<file path="src/rtl/mem_port_arbiter.sv">
// rtl/mem_port_arbiter.sv - round-robin arbiter for the shared single memory port
module mem_port_arbiter #(
    parameter int AW      = 32,
    parameter int DW      = 32,
    parameter int MEM_LAT = 1
) (
    input  logic          clk,
    input  logic          rst,
    input  logic          m0_req,
    input  logic          m0_we,
    input  logic [AW-1:0] m0_adr,
    input  logic [DW-1:0] m0_wdata,
    output logic          m0_gnt,
    output logic          m0_rvalid,
    input  logic          m1_req,
    input  logic          m1_we,
    input  logic [AW-1:0] m1_adr,
    input  logic [DW-1:0] m1_wdata,
    output logic          m1_gnt,
    output logic          m1_rvalid,
    output logic [DW-1:0] rdata,
    output logic          mem_en,
    output logic          mem_we,
    output logic [AW-1:0] mem_adr,
    output logic [DW-1:0] mem_wdata,
    input  logic [DW-1:0] mem_rdata,
    output logic          busy,
    output logic          owner
);

    if (MEM_LAT < 1 || MEM_LAT > 8) begin : g_bad_lat
        $error("mem_port_arbiter: MEM_LAT must be in 1..8");
    end

    typedef enum logic [1:0] {S_IDLE, S_ISSUE, S_WAIT, S_RESP} state_t;

    state_t     state, state_nxt;
    logic [2:0] cnt;
    logic       last_owner;
    logic       lat_we;
    logic       grant;
    logic       pick1;
    logic       sel_we;

    always_ff @(posedge clk or negedge rst) begin
        if (!rst) state <= S_IDLE;
        else      state <= state_nxt;
    end

    // RESP doubles as an arbitration slot so back-to-back accesses need no idle gap
    always_comb begin
        state_nxt = state;
        pick1     = m1_req && (!m0_req || !last_owner);
        grant     = rst && (m0_req || m1_req) && (state == S_IDLE || state == S_RESP);
        sel_we    = pick1 ? m1_we : m0_we;
        case (state)
            S_IDLE:  if (grant) state_nxt = S_ISSUE;
            S_ISSUE: state_nxt = S_WAIT;
            S_WAIT:  if (cnt == 3'd0) state_nxt = S_RESP;
            S_RESP:  state_nxt = grant ? S_ISSUE : S_IDLE;
            default: state_nxt = S_IDLE;
        endcase
    end

    assign m0_gnt    = grant && !pick1;
    assign m1_gnt    = grant && pick1;
    assign m0_rvalid = (state == S_RESP) && !owner;
    assign m1_rvalid = (state == S_RESP) && owner;
    assign busy      = (state != S_IDLE);

    // mem_* are loaded on grant and live for the ISSUE cycle only
    always_ff @(posedge clk or negedge rst) begin
        if (!rst) begin
            mem_en     <= 1'b0;
            mem_we     <= 1'b0;
            mem_adr    <= '0;
            mem_wdata  <= '0;
            rdata      <= '0;
            owner      <= 1'b0;
            last_owner <= 1'b1;
            lat_we     <= 1'b0;
            cnt        <= 3'd0;
        end else begin
            mem_en    <= 1'b0;
            mem_we    <= 1'b0;
            mem_adr   <= '0;
            mem_wdata <= '0;
            if (grant) begin
                mem_en     <= 1'b1;
                mem_we     <= sel_we;
                mem_adr    <= pick1 ? m1_adr : m0_adr;
                mem_wdata  <= pick1 ? m1_wdata : m0_wdata;
                owner      <= pick1;
                last_owner <= pick1;
                lat_we     <= sel_we;
            end
            if (state == S_ISSUE)
                cnt <= 3'(MEM_LAT - 1);
            else if (state == S_WAIT && cnt != 3'd0)
                cnt <= cnt - 3'd1;
            if (state == S_WAIT && cnt == 3'd0 && !lat_we)
                rdata <= mem_rdata;
        end
    end

endmodule

</file>
<file path="config.mk">
export PLATFORM = asap7
export DESIGN_NAME = mem_port_arbiter
export DESIGN_NICKNAME = d
export VERILOG_FILES = /design/src/rtl/mem_port_arbiter.sv
export SDC_FILE = /design/constraint.sdc
export NUM_CORES = 1
export LEC_CHECK = 0
export ABC_AREA = 1
export BUFFER_PORTS_ARGS = -buffer_cell BUFx2_ASAP7_75t_R
export CORE_MARGIN = 0.75
export CORE_UTILIZATION = 38
export CORNER = BC
export CTS_CLUSTER_DIAMETER = 15
export DETAILED_ROUTE_END_ITERATION = 8
export GPL_TIMING_DRIVEN = 1
export HOLD_SLACK_MARGIN = 2.0
export PLACE_DENSITY = 0.72
export SYNTH_ARGS = -nofsm -noshare
export SYNTH_HDL_FRONTEND = slang
export SYNTH_SLANG_ARGS = --single-unit
</file>
<file path="constraint.sdc">
# times in ps, capacitances in fF
create_clock -name clk -period 224 [get_ports clk]
set_clock_uncertainty 10 [all_clocks]
set_input_delay 22.4 -clock clk [delete_from_list [all_inputs] [get_ports clk]]
set_output_delay 22.4 -clock clk [all_outputs]
set_load 3 [all_outputs]
</file>
<file path="asap7_excerpts/config.mk">
# Excerpt of asap7/config.mk
# A value set with ?= is a default, which the design's own settings replace.
export DONT_USE_CELLS          = *x1p*_ASAP7* *xp*_ASAP7*
export DONT_USE_CELLS          += SDF* ICG*
export MIN_ROUTING_LAYER       ?= M2
export MIN_CLK_ROUTING_LAYER   ?= M4
export MAX_ROUTING_LAYER       ?= M7
</file>
<file path="asap7_excerpts/tech.lef">
# Excerpt of asap7/lef/asap7_tech_1x_201209.lef
LAYER M2
  TYPE ROUTING ;
  DIRECTION HORIZONTAL ;
  WIDTH 0.018 ;
  PITCH 0.045 0.036 ;
END M2
LAYER M3
  TYPE ROUTING ;
  DIRECTION VERTICAL ;
  PITCH 0.036 ;
  WIDTH 0.018 ;
END M3
LAYER M4
  TYPE ROUTING ;
  DIRECTION HORIZONTAL ;
  PITCH 0.048 ;
  WIDTH 0.024 ;
END M4
LAYER M5
  TYPE ROUTING ;
  DIRECTION VERTICAL ;
  PITCH 0.048 ;
  WIDTH 0.024 ;
END M5
LAYER M6
  TYPE ROUTING ;
  DIRECTION HORIZONTAL ;
  PITCH 0.064 ;
  WIDTH 0.032 ;
END M6
LAYER M7
  TYPE ROUTING ;
  DIRECTION VERTICAL ;
  PITCH 0.064 ;
  WIDTH 0.032 ;
  TYPE ROUTING ;
  DIRECTION VERTICAL ;
END M7
# Excerpt of asap7/lef/asap7sc7p5t_28_R_1x_220121a.lef
SITE asap7sc7p5t
  CLASS CORE ;
  SIZE 0.054 BY 0.270 ;
END asap7sc7p5t
</file>
<file path="asap7_excerpts/setRC.tcl">
# Excerpt of asap7/setRC.tcl
# kohm/um and fF/um, for estimates until the routed wires are extracted.
set_layer_rc -layer M2 -resistance 4.62311E-02 -capacitance 1.84542E-01
set_layer_rc -layer M3 -resistance 3.63251E-02 -capacitance 1.53955E-01
set_layer_rc -layer M4 -resistance 2.03083E-02 -capacitance 1.89434E-01
set_layer_rc -layer M5 -resistance 1.93005E-02 -capacitance 1.71593E-01
set_layer_rc -layer M6 -resistance 1.18619E-02 -capacitance 1.76146E-01
set_layer_rc -layer M7 -resistance 1.25311E-02 -capacitance 1.47030E-01
set_wire_rc -signal -resistance 3.23151E-02 -capacitance 1.73323E-01
set_wire_rc -clock -resistance 5.13971E-02 -capacitance 1.44549E-01
</file>
<file path="asap7_excerpts/cells.lib">
/* Excerpt of the cell library that the flow read, with its values unchanged. Cells: for some kinds
   of gate, the type with the most instances after synthesis of run 1. Some cells of the worst setup
   path after synthesis of run 1 are included. Some of that path's arcs have their delay table, with
   only the index points near the path's slews and loads. Further tables are examples, with their
   first few index points only. Units and nominal conditions, the same in each file, are given once.
   Everything else is left out. */
/* asap7/lib/NLDM/asap7sc7p5t_AO_RVT_FF_nldm_211120.lib.gz */
library (asap7sc7p5t_AO_RVT_FF_nldm_211120) {
  delay_model : table_lookup;
  capacitive_load_unit (1,ff);
  leakage_power_unit : "1pW";
  time_unit : "1ps";
  voltage_unit : "1V";
  nom_temperature : 0;
  nom_voltage : 0.77;
  operating_conditions (PVT_0P77V_0C) {
    process : 1;
    temperature : 0;
    voltage : 0.77;
  }
  cell (AOI21x1_ASAP7_75t_R) {
    area : 0.11664;
    leakage_power () {
      value : 80.7926;
    }
    pin (Y) {
      direction : output;
      function : "(!A1 * !B) + (!A2 * !B)";
    }
    pin (A1) {
      direction : input;
      capacitance : 1.23979;
    }
    pin (A2) {
      direction : input;
      capacitance : 1.08977;
    }
    pin (B) {
      direction : input;
      capacitance : 1.24162;
    }
  }
}
/* asap7/lib/NLDM/asap7sc7p5t_INVBUF_RVT_FF_nldm_220122.lib.gz */
library (asap7sc7p5t_INVBUF_RVT_FF_nldm_211120) {
  lu_table_template (delay_template_7x7_x1) {
    variable_1 : input_net_transition;
    variable_2 : total_output_net_capacitance;
  }
  cell (INVx1_ASAP7_75t_R) {
    area : 0.04374;
    leakage_power () {
      value : 32.6162;
    }
    pin (Y) {
      direction : output;
      function : "!A";
    }
    pin (A) {
      direction : input;
      capacitance : 0.683716;
    }
  }
  cell (INVx2_ASAP7_75t_R) {
    area : 0.05832;
    pin (Y) {
      direction : output;
      function : "!A";
      timing () {
        related_pin : "A";
        timing_sense : negative_unate;
        timing_type : combinational;
        cell_rise (delay_template_7x7_x1) {
          index_1 ("20, 40");
          index_2 ("2.88, 5.76");
          values ( \
            "11.2629, 15.8389", \
            "14.9511, 21.1601" \
          );
        }
      }
    }
    pin (A) {
      direction : input;
      capacitance : 1.32045;
    }
  }
}
/* asap7/lib/NLDM/asap7sc7p5t_SIMPLE_RVT_FF_nldm_211120.lib.gz */
library (asap7sc7p5t_SIMPLE_RVT_FF_nldm_250407) {
  lu_table_template (delay_template_7x7) {
    variable_1 : input_net_transition;
    variable_2 : total_output_net_capacitance;
  }
  cell (NAND2x1_ASAP7_75t_R) {
    area : 0.08748;
    cell_leakage_power : 73.0228;
    leakage_power () {
      value : 73.0228;
    }
    pin (Y) {
      direction : output;
      function : "(!A) + (!B)";
    }
    pin (A) {
      direction : input;
      capacitance : 1.07898;
    }
    pin (B) {
      direction : input;
      capacitance : 1.08055;
    }
  }
  cell (NAND2x2_ASAP7_75t_R) {
    area : 0.1458;
    pin (Y) {
      direction : output;
      function : "(!A) + (!B)";
      timing () {
        related_pin : "B";
        timing_sense : negative_unate;
        timing_type : combinational;
        cell_rise (delay_template_7x7) {
          index_1 ("20, 40, 80");
          index_2 ("5.76, 11.52, 23.04");
          values ( \
            "17.418, 25.23, 40.6147", \
            "22.9483, 32.1045, 47.5638", \
            "30.8732, 42.9056, 61.3501" \
          );
        }
      }
    }
    pin (A) {
      direction : input;
      capacitance : 2.09909;
    }
    pin (B) {
      direction : input;
      capacitance : 2.22176;
    }
  }
  cell (NOR2x1_ASAP7_75t_R) {
    area : 0.08748;
    pin (Y) {
      direction : output;
      function : "(!A * !B)";
      timing () {
        related_pin : "A";
        timing_sense : negative_unate;
        timing_type : combinational;
        cell_rise (delay_template_7x7) {
          index_1 ("10, 20, 40");
          index_2 ("0.72, 1.44");
          values ( \
            "8.09743, 10.0696", \
            "9.68593, 12.0373", \
            "11.8207, 14.7139" \
          );
        }
      }
    }
    pin (A) {
      direction : input;
      capacitance : 1.08944;
    }
    pin (B) {
      direction : input;
      capacitance : 1.10419;
    }
  }
}
/* asap7/lib/NLDM/asap7sc7p5t_SEQ_RVT_FF_nldm_220123.lib */
library (asap7sc7p5t_SEQ_RVT_FF_nldm_220123) {
  lu_table_template (delay_template_7x7) {
    variable_1 : input_net_transition;
    variable_2 : total_output_net_capacitance;
  }
  power_lut_template (passive_power_template_7x1) {
    variable_1 : input_transition_time;
  }
  cell (DFFASRHQNx1_ASAP7_75t_R) {
    area : 0.37908;
    leakage_power () {
      value : 190.671;
    }
    pin (QN) {
      direction : output;
      function : "IQN";
      timing () {
        related_pin : "CLK";
        timing_sense : non_unate;
        timing_type : rising_edge;
        cell_fall (delay_template_7x7) {
          index_1 ("5, 10");
          index_2 ("2.88, 5.76");
          values ( \
            "46.7566, 56.3899", \
            "48.2945, 57.9249" \
          );
        }
      }
    }
    pin (CLK) {
      direction : input;
      capacitance : 0.503152;
      internal_power () {
        when : "(!D * !RESETN * !SETN * !QN)";
        rise_power (passive_power_template_7x1) {
          index_1 ("5, 10, 20");
          values ( \
            "0.3345, 0.32966, 0.324972" \
          );
        }
      }
    }
    pin (D) {
      direction : input;
      capacitance : 0.623429;
    }
    pin (RESETN) {
      direction : input;
      capacitance : 0.802909;
    }
    pin (SETN) {
      direction : input;
      capacitance : 1.16446;
    }
    ff (IQN,IQNN) {
      clear : "!SETN";
      clocked_on : "CLK";
      next_state : "!D";
      preset : "!RESETN";
    }
  }
}
</file>
==> Cells and area after synthesis of run 1, for the excerpt's cell types <==
{ "synth_cells_by_type": {"columns": ["lib_cell", "n", "total_area_um2"], "rows": [
  ["NAND2x1", 134, 11.722],
  ["INVx1", 108, 4.724],
  ["DFFASRHQNx1", 106, 40.182],
  ["AOI21x1", 98, 11.431],
  ["NOR2x1", 36, 3.149],
  ["INVx2", 3, 0.175],
  ["NAND2x2", 1, 0.146],
  ["types not in the excerpt (16)", 86, 11.387],
  ["total", 572, 82.916]
]} }

==> Worst setup path after synthesis of run 1, arc by arc <==
OpenSTA, ideal clock, no wires.
{ "synth_launch": {"kind": "reg2reg", "launch_clock_arrival_ps": 0.0} }
{ "synth_path_arcs": {"columns": ["lib_cell", "arc", "edges", "input_transition_ps", "fanout", "output_load_fF", "arc_delay_ps"], "rows": [
  ["DFFASRHQNx1", "CLK->QN", "rise->fall", 0.0, 3, 3.48, 47.2],
  ["INVx2", "A->Y", "fall->rise", 29.7, 4, 3.44, 14.1],
  ["NOR2x1", "B->Y", "rise->fall", 17.2, 4, 5.43, 20.9],
  ["NAND2x2", "B->Y", "fall->rise", 36.1, 6, 6.27, 22.7],
  ["BUFx3", "A->Y", "rise->rise", 27.6, 10, 14.35, 29.6],
  ["NOR3x1", "A->Y", "rise->fall", 31.9, 1, 1.09, 13.0],
  ["NOR2x1", "A->Y", "fall->rise", 21.0, 1, 0.62, 9.5]
]} }
{ "synth_capture": {"arrival_time_ps": 156.9, "required_ps": 199.1, "slack_ps": 42.1} }

==> results of run 1 <==
## state kept, by name, indices dropped and copies added (netlist names)
name        cells
mem_adr        32
mem_wdata      32
rdata          32
cnt             3
state           2
last_owner      1
lat_we          1
mem_en          1
mem_we          1
owner           1
## cell usage after synthesis
library cell	n	share of area (%)
AND2x2	1	0.11
AND3x1	2	0.21
AO21x1	1	0.11
AOI21x1	98	14
BUFx12f	6	1.9
BUFx2	19	1.7
BUFx3	9	0.95
DFFASRHQNx1	106	48
INVx1	108	5.7
INVx2	3	0.21
INVx8	1	0.18
NAND2x1	134	14
NAND2x2	1	0.18
NAND3x1	1	0.19
NAND3x2	1	0.35
NOR2x1	36	3.8
NOR2x2	1	0.18
NOR3x1	32	6.2
OA211x2	1	0.14
OAI21x1	8	1.1
TIEHIx1	1	0.053
XNOR2x2	1	0.19
XOR2x2	1	0.19
## power breakdown
group | switching, mW | internal, mW | leakage (nW) | total (mW)
sequential | 0.0768 | 0.915 | 11.6 | 0.992
combinational | 1.13 | 0.840 | 61.9 | 1.97
clock | 0.264 | 0.157 | 1.40 | 0.421
## through the flow
step	TNS (ps)	utilization, %
5_1_grt	-47.5	68.4
6_report	-44.2	68.4
2_1_floorplan	0	-
3_5_place_dp	0	50.6
4_1_cts	-5.11	59.4
3_3_place_gp	0	50.6
## worst max-delay path: stages (launching register included)
cell and delay, ps:
DFFASRHQNx1 47, XOR2x2 27, NOR2x2 22, INVx8 18, BUFx6f 33, AOI21x1 12, BUFx2 15
## metal layers
layer,vias to the layer above,track usage [%]
M2,4404,20.3
M6,0,0
M7,-,0
M1,3312,-
M3,648,20.3
M5,2,3.91
M4,170,5.84
## repair_timing
action                                  4_1_cts  5_1_grt
gates cloned                                  1        1
hold buffers                                216      257
hold endpoints to repair                    205      135
pin swaps                                     3        1
gates resized for setup                       9        5
endpoints found under the setup margin        2       33
setup buffers                                 4        3
## final cells by class
type,instances,area [µm²],area share [%]
clock buffers,11,1.27,0.863
clock inverters,5,1.14,0.774
inverters,112,5.07,3.45
multi-input cells,319,34.0,23.1
flip-flops and latches,106,40.2,27.3
well taps,108,3.15,2.14
tie cells,106,4.64,3.15
repair buffers,769,57.5,39.1
## logic make-up after synthesis
group	after synthesis	synth area share (%)
DFF	106	48.5
other	1	0.0528
and+or+nand+nor	209	25.3
buffers and inverters	146	10.6
AOI/OAI and AO/OA	108	15.2
xor gates and xnor gates	2	0.387
## worst min-delay path by stage
stage / from / slack (ps) / cells past startpoint / end
global route: mem_rdata[21] / -5 / 5 / rdata[21]
finish: mem_rdata[21] / -1 / 5 / rdata[21]
detailed placement: m1_adr[21] / 30 / 3 / mem_adr[21]
global placement: m1_adr[21] / 29 / 3 / mem_adr[21]
CTS: m1_wdata[29] / -26 / 3 / mem_wdata[29]
floorplan: rst / -13 / 0 / last_owner
==> flow_metrics.py, run 1 <==
metrics = {
    "place": {
        "place_inst": 1038,
        "pre_cts_ws_ps": 13.8,
        "io_buffers": 269,
        "place.gp.congestion": 0.547,
        "placed_area_um2": 109,
        "dp.final_hpwl_um": 1440,
    },
    "sta": {
        "setup_viol": 17,
        "max_freq_ghz": 4.36,
        "final_hold_viol_count": 11,
        "finalCritPeriodShare_pct": 102,
        "rsz0062_at_grt": "true",
        "timing.hold.ws_ps": -1.39,
        "max_slew_margin_pct": -15.0,
        "layout_setup_ws_ps": -5.50,
        "worst_pin_slew_ps": 368,
        "final_max_slew_viol_count": 41,
        "min_period_ps": 229,
    },
    "routing": {
        "detail_route.wl_per_cell_um": 1.71,
        "postRouteWirelength_um": 2620,
        "dr_wl_m3_um": 1390,
        "drt-m2-wl_um": 775,
        "dr_wl_m4_um": 324,
        "drtAntennaViolNets": 0,
        "viasPerCell": 5.56,
        "drc": 0,
        "via_count": 8536,
        "drt_iter0_drc": 133,
        "first_pass_iters": 4,
    },
    "logic_synthesis": {
        "ys_types": 23,
        "synth-seq-cells": 106,
        "yosysWarnings": 1,
        "ys_seq_area_share_pct": 48.5,
        "synthCells": 572,
        "synth_area_um2": 82.9,
        "synth.avg_cell_area_um2": 0.145,
    },
    "finish": {
        "design_area_um2": 147,
        "layout_commonest_cell": "BUFx2",
        "fin_nets": 1589,
        "diodes": 0,
        "most-common-layout-cells": "BUFx2, NAND2x1, INVx1, DFFASRHQNx1, TIEHIx1",
        "fillCellCount": 923,
        "area_growth_pct": 77.3,
        "drive_gt1_share_pct": 56.0,
        "fin_cells": 1536,
    },
    "worst_setup_path": {
        "cp.arrival_ps": 258,
        "end_kind": "flop",
        "start_kind": "flop",
        "critPathLaunch": "state[0]",
        "critPathMaxFanout": 35,
        "critical_path_required_ps": 252,
        "cp-endpoint": "mem_adr[21]",
        "r2r_start": "state[0]",
        "reg2reg_depth": 6,
        "path_class": "reg -> reg",
        "r2r_slack_ps": -5,
        "r2r-end": "mem_adr[21]",
    },
    "run": {
        "maxCapViolCount": 0,
    },
    "clocking": {
        "cts.reportedPaths.clkPinSlew_ps": 26,
        "clk_latency_ps": 50,
        "h-tree-depth": 3,
        "cts_buffer_depth": 2,
        "clock-sinks": 106,
        "cts_buffers": 9,
        "tritoncts": "done",
        "root_buffer": "BUFx4",
    },
    "power": {
        "finalPower_mw": 3.39,
        "leakagePower_nw": 74.9,
        "ir_drop_mv": 9.64,
        "p_per_area_nw_per_um2": 23000,
    },
    "die": {
        "start_util_pct": 38.6,
        "ios": 270,
        "dieArea_um2": 265,
        "die_h_um": 16.3,
        "rows": 54,
        "fp.dieW_um": 16.3,
        "coreArea_um2": 215,
    },
    "global_route": {
        "grt_pass1_wl_um": 3440,
        "grt_use_total_pct": 10.2,
        "grt_overflow": 0,
        "grt_pass1_vias": 7252,
        "grt_max_degree": 107,
    },
    "status": {
        "violations": "hold timing, slew limit, setup timing",
        "status": "finished with violations",
    },
    "worst_hold_path": {
        "min_path_type": "in -> reg",
    },
}
No activity file was read; power rests on OpenSTA's default activity.
==> run 2, diff against run 1 <==
Settings changed: CORE_UTILIZATION 38 to 50, PLACE_DENSITY 0.72 to 0.88.
==> run 2 against run 1 <==
Net effect:
- the run ends with hold timing, setup timing unresolved
- clock power down 5.5%
- combinational power hardly changed
- critical path depth unchanged
- global-route usage up 3.9 points
- sequential power about the same
- maximum frequency grew 0.28%
- critical path type is now reg -> out
==> flow_metrics.py, run 2 (synthesis gave the netlist of run 1 again) <==
metrics = {
    "worst_setup_path": {
        "path_buf_inv": 3,
        "cp.arrival_ps": 196,
        "cp_slowest_cell": "DFFASRHQNx1",
        "start_kind": "flop",
        "r2r_slack_ps": -1,
        "path_cells": "XOR2x2 -> NOR2x2 -> BUFx6f -> NAND2x2 -> INVx1 -> BUFx3",
        "path_delay_family": "flip-flops",
        "critPathMaxFanout": 3,
        "end_kind": "primary output",
        "critical_path_required_ps": 192,
        "path_class": "reg -> out",
        "cpPeakStageDelay_ps": 48,
    },
    "routing": {
        "via_count": 9041,
        "viasPerCell": 6.12,
        "dr_wl_m4_um": 437,
        "drt_iter0_drc": 229,
        "postRouteWirelength_um": 3110,
        "drtAntennaViolNets": 0,
        "drc": 0,
        "drt-m2-wl_um": 812,
        "detail_route.wl_per_cell_um": 2.10,
        "dr_wl_m3_um": 1640,
        "first_pass_iters": 4,
    },
    "sta": {
        "max_freq_ghz": 4.37,
        "final_max_slew_viol_count": 0,
        "setup_viol": 6,
        "finalCritPeriodShare_pct": 102,
        "rsz0062_at_grt": "true",
        "max_slew_margin_pct": 54.0,
        "worst_pin_slew_ps": 147,
        "layout_setup_ws_ps": -4.86,
        "timing.hold.ws_ps": -23.9,
        "final_hold_viol_count": 27,
        "min_period_ps": 229,
    },
    "finish": {
        "most-common-layout-cells": "BUFx2, NAND2x1, INVx1",
        "drive_gt1_share_pct": 54.5,
        "diodes": 0,
        "top_regs": "mem_adr: 32 flops, mem_wdata: 32 flops, rdata: 32 flops",
        "fin_util_pct": 87.2,
        "area_growth_pct": 71.6,
        "layout_commonest_cell": "BUFx2",
        "fin_cells": 1477,
        "fin_nets": 1545,
    },
    "global_route": {
        "grt_max_degree": 65,
        "grt_pass1_wl_um": 3680,
        "grt_overflow": 0,
        "grt_use_total_pct": 14.1,
        "grt_pass1_vias": 7513,
    },
    "die": {
        "dieArea_um2": 207,
        "die_h_um": 14.4,
        "rows": 47,
        "fp.dieW_um": 14.4,
        "ios": 270,
        "start_util_pct": 50.8,
        "coreArea_um2": 163,
    },
    "clocking": {
        "root_buffer": "BUFx4",
        "clock-sinks": 106,
        "cts_buffers": 9,
        "cts.reportedPaths.clkPinSlew_ps": 24,
        "clk_latency_ps": 51,
        "tritoncts": "done",
        "cts_buffer_depth": 2,
        "h-tree-depth": 3,
    },
    "place": {
        "dp.final_hpwl_um": 1400,
        "place_inst": 1021,
        "place.gp.congestion": 0.568,
        "io_buffers": 269,
    },
    "power": {
        "finalPower_mw": 3.35,
        "leakagePower_nw": 71.6,
        "ir_drop_mv": 9.57,
        "p_per_area_nw_per_um2": 23500,
    },
    "worst_hold_path": {
        "min_path_type": "in -> reg",
    },
    "status": {
        "status": "finished with violations",
        "violations": "hold timing, setup timing",
    },
    "run": {
        "maxCapViolCount": 0,
    },
}
## run 2: what timing repair did
item	4_1_cts	5_1_grt
hold buffers	212	248
setup buffers	4	5
gates resized for setup	4	11
cloned	1	0
hold endpoints to repair	113	116
setup endpoints to repair	2	55
pin swaps	0	1
## run 2: cell type report
class / instances / area, µm²
Clock buffer: 13 / 1.41
Clock inverter: 2 / 0.146
Fill cell: 487 / 20.8
Inverter: 112 / 5.10
Multi-Input combinational cell: 319 / 34.0
Sequential cell: 106 / 40.2
Tap cell: 94 / 2.74
Tie cell: 106 / 4.64
Timing Repair Buffer: 725 / 54.0
## run 2: through the flow
stage	hold slack (ps)	setup WS (ps)	cell area (µm²)	TNS [ps]
after global routing	-26.5	-9.94	142	-24.8
after detailed placement	29.8	18.8	108	0
after global placement	29.4	22.8	108	0
final	-23.9	-4.86	142	-8.35
after floorplan	-13.4	42.1	87.5	0
after CTS	-25.0	4.65	126	0
## run 2: per-layer routing
| layer | share of wire (%) | vias up | global-route usage, % |
|---|---|---|---|
| M2 | 26 | 4651 | 25.7 |
| M7 | 0.29 | - | 0.247 |
| M3 | 53 | 941 | 30.1 |
| M6 | 0.032 | 4 | 0.0310 |
| M5 | 6.7 | 4 | 6.62 |
| M4 | 14 | 218 | 6.79 |
| M1 | - | 3223 | - |
## run 2: worst reg2reg max path, delay by kind of cell, from the launching register on
kind / cells / stage delay [ps]
buffers and inverters: 4 / 92
flip-flops: 1 / 53
AND/OR/NAND/NOR: 1 / 36
AO/OA/AOI/OAI: 2 / 33
## run 2: power by group
part | switching [mW] | total (mW) | leakage [nW] | internal (mW)
sequential | 0.0887 | 1.00 | 11.6 | 0.913
combinational | 1.16 | 1.95 | 58.9 | 0.785
clock | 0.245 | 0.398 | 1.17 | 0.153
total | 1.49 | 3.35 | 71.6 | 1.85
## run 2: worst paths after layout
| check | endpoint | start | cells past startpoint |
|---|---|---|---|
| max | m1_gnt | state[1] | 6 |
| min | mem_wdata[18] | m0_wdata[18] | 3 |
| max reg2reg | mem_wdata[5] | last_owner | 7 |
| min reg2reg | owner | owner | 1 |
| max in group asynchronous | last_owner | rst | 2 |
| min in group asynchronous | mem_wdata[18] | rst | 2 |
==> run 3, diff against run 2 <==
Settings changed: CORE_UTILIZATION 50 to 35, PLACE_DENSITY 0.88 to 0.68.
==> run 3 against run 2 <==
Net effect:
- the run ends with hold timing unresolved
- register-to-register slack better by 9 ps
- maximum frequency up 6.0%
- sequential power about the same
- cell area up 3.0%
- largest power group unchanged
==> flow_metrics.py, run 3 (synthesis gave the netlist of run 1 again) <==
metrics = {
    "sta": {
        "max_freq_ghz": 4.63,
        "rsz0062_at_grt": "false",
        "timing.hold.ws_ps": -12.3,
        "max_slew_margin_pct": 36.8,
        "final_hold_viol_count": 11,
        "final_max_slew_viol_count": 0,
        "worst_pin_slew_ps": 202,
        "fin_tns_setup_ps": 0,
        "finalCritPeriodShare_pct": 96.4,
        "min_period_ps": 216,
        "setup_viol": 0,
    },
    "global_route": {
        "use_m4_pct": 4.68,
        "grt_pass1_wl_um": 3340,
        "grt_max_degree": 107,
        "m3_usage_pct": 18.8,
        "grt_overflow": 0,
        "m2_usage_pct": 18.1,
        "grt.busiest_layer": "M3",
        "grt_pass1_vias": 7260,
        "grt_use_total_pct": 9.17,
    },
    "die": {
        "dieArea_um2": 285,
        "coreArea_um2": 232,
        "ios": 270,
        "rows": 56,
        "start_util_pct": 35.8,
        "die_h_um": 16.9,
        "fp.dieW_um": 16.9,
    },
    "place": {
        "place.gp.congestion": 0.565,
        "placed_area_um2": 109,
        "dp.final_hpwl_um": 1470,
        "io_buffers": 269,
        "place_inst": 1043,
    },
    "clocking": {
        "cts_buffers": 9,
        "h-tree-depth": 3,
        "root_buffer": "BUFx4",
        "clock-sinks": 106,
        "clk_latency_ps": 50,
        "cts_buffer_depth": 2,
        "cts.reportedPaths.clkPinSlew_ps": 23,
        "tritoncts": "done",
    },
    "worst_setup_path": {
        "end_kind": "flop",
        "cp.arrival_ps": 246,
        "critical_path_required_ps": 255,
        "path_class": "reg -> reg",
        "start_kind": "flop",
        "critPathMaxFanout": 18,
    },
    "power": {
        "ir_drop_mv": 8.83,
        "finalPower_mw": 3.36,
        "p_per_area_nw_per_um2": 23000,
        "leakagePower_nw": 74.2,
    },
    "finish": {
        "area_growth_pct": 76.7,
        "fin_nets": 1591,
        "fin_cells": 1542,
        "design_area_um2": 146,
        "most-common-layout-cells": "BUFx2, NAND2x1, INVx1",
        "diodes": 0,
        "drive_gt1_share_pct": 55.9,
        "layout_commonest_cell": "BUFx2",
        "top_regs": "mem_adr: 32 flops, mem_wdata: 32 flops, rdata: 32 flops",
    },
    "status": {
        "violations": "hold timing",
        "status": "finished with violations",
    },
    "routing": {
        "first_pass_iters": 4,
        "drc": 0,
        "via_count": 8466,
        "drt_iter0_drc": 82,
        "postRouteWirelength_um": 2560,
        "drtAntennaViolNets": 0,
        "viasPerCell": 5.49,
        "detail_route.wl_per_cell_um": 1.66,
    },
    "run": {
        "maxCapViolCount": 0,
    },
    "worst_hold_path": {
        "min_path_type": "in -> reg",
    },
}
-- run 3: final cells by class --
cell class | instances | area (µm²)
Clock inverter | 6 | 1.02
Timing Repair Buffer | 771 | 57.2
Inverter | 112 | 5.06
Tap cell | 112 | 3.27
Clock buffer | 10 | 1.15
Sequential cell | 106 | 40.2
Multi-Input combinational cell | 319 | 34.0
Tie cell | 106 | 4.64
Fill cell | 1080 | 85.4
-- run 3: timing repair --
item / CTS / global route
setup buffers: 5 / 3
setup endpoints to repair: 2 / 2
pin swaps: 0 / 3
hold buffers: 216 / 258
gates resized for setup: 1 / 1
endpoints found under the hold margin: 171 / 115
cloned: 0 / 1
-- run 3: final timing paths --
| check | startpoint | to | slack (ps) | cells past startpoint |
|---|---|---|---|---|
| worst max-delay path | state[0] | rdata[30] | 8 | 8 |
| worst min-delay path | m0_adr[29] | mem_adr[29] | -12 | 4 |
| worst max register to register | state[0] | rdata[30] | 8 | 8 |
| worst min register to register | owner | owner | 32 | 1 |
| max in group asynchronous | rst | last_owner | 128 | 4 |
| min in group asynchronous | rst | rdata[28] | 8 | 4 |
-- run 3: per-layer routing --
metal | wire length (µm) | vias up | share of wire (%)
M5 | 135 | 0 | 5.3
M3 | 1350 | 606 | 53
M1 | - | 3316 | -
M7 | 0 | - | 0
M6 | 0 | 0 | 0
M4 | 287 | 172 | 11
M2 | 782 | 4372 | 31
-- run 3: critical path: stages (launching register included) --
cell	delay, ps
DFFASRHQNx1	47
BUFx3	19
INVx2	9
NOR2x1	20
NAND2x2	16
BUFx3	38
NOR3x1	19
NOR2x1	10
BUFx2	13
-- run 3: through the flow --
stage / util (%) / setup WS (ps)
2_1_floorplan: - / 42.1
3_3_place_gp: 46.9 / 19.7
3_5_place_dp: 46.9 / 17.3
4_1_cts: 54.9 / 2.20
5_1_grt: 63.2 / 1.10
6_report: 63.2 / 8.11
-- run 3: power breakdown --
part           internal (mW)  total [mW]  switching (mW)  leakage [nW]
logic                  0.822        1.95            1.13          61.1
clock network          0.152       0.425           0.273          1.44
registers              0.914       0.988          0.0747          11.6
total                   1.89        3.36            1.48          74.2
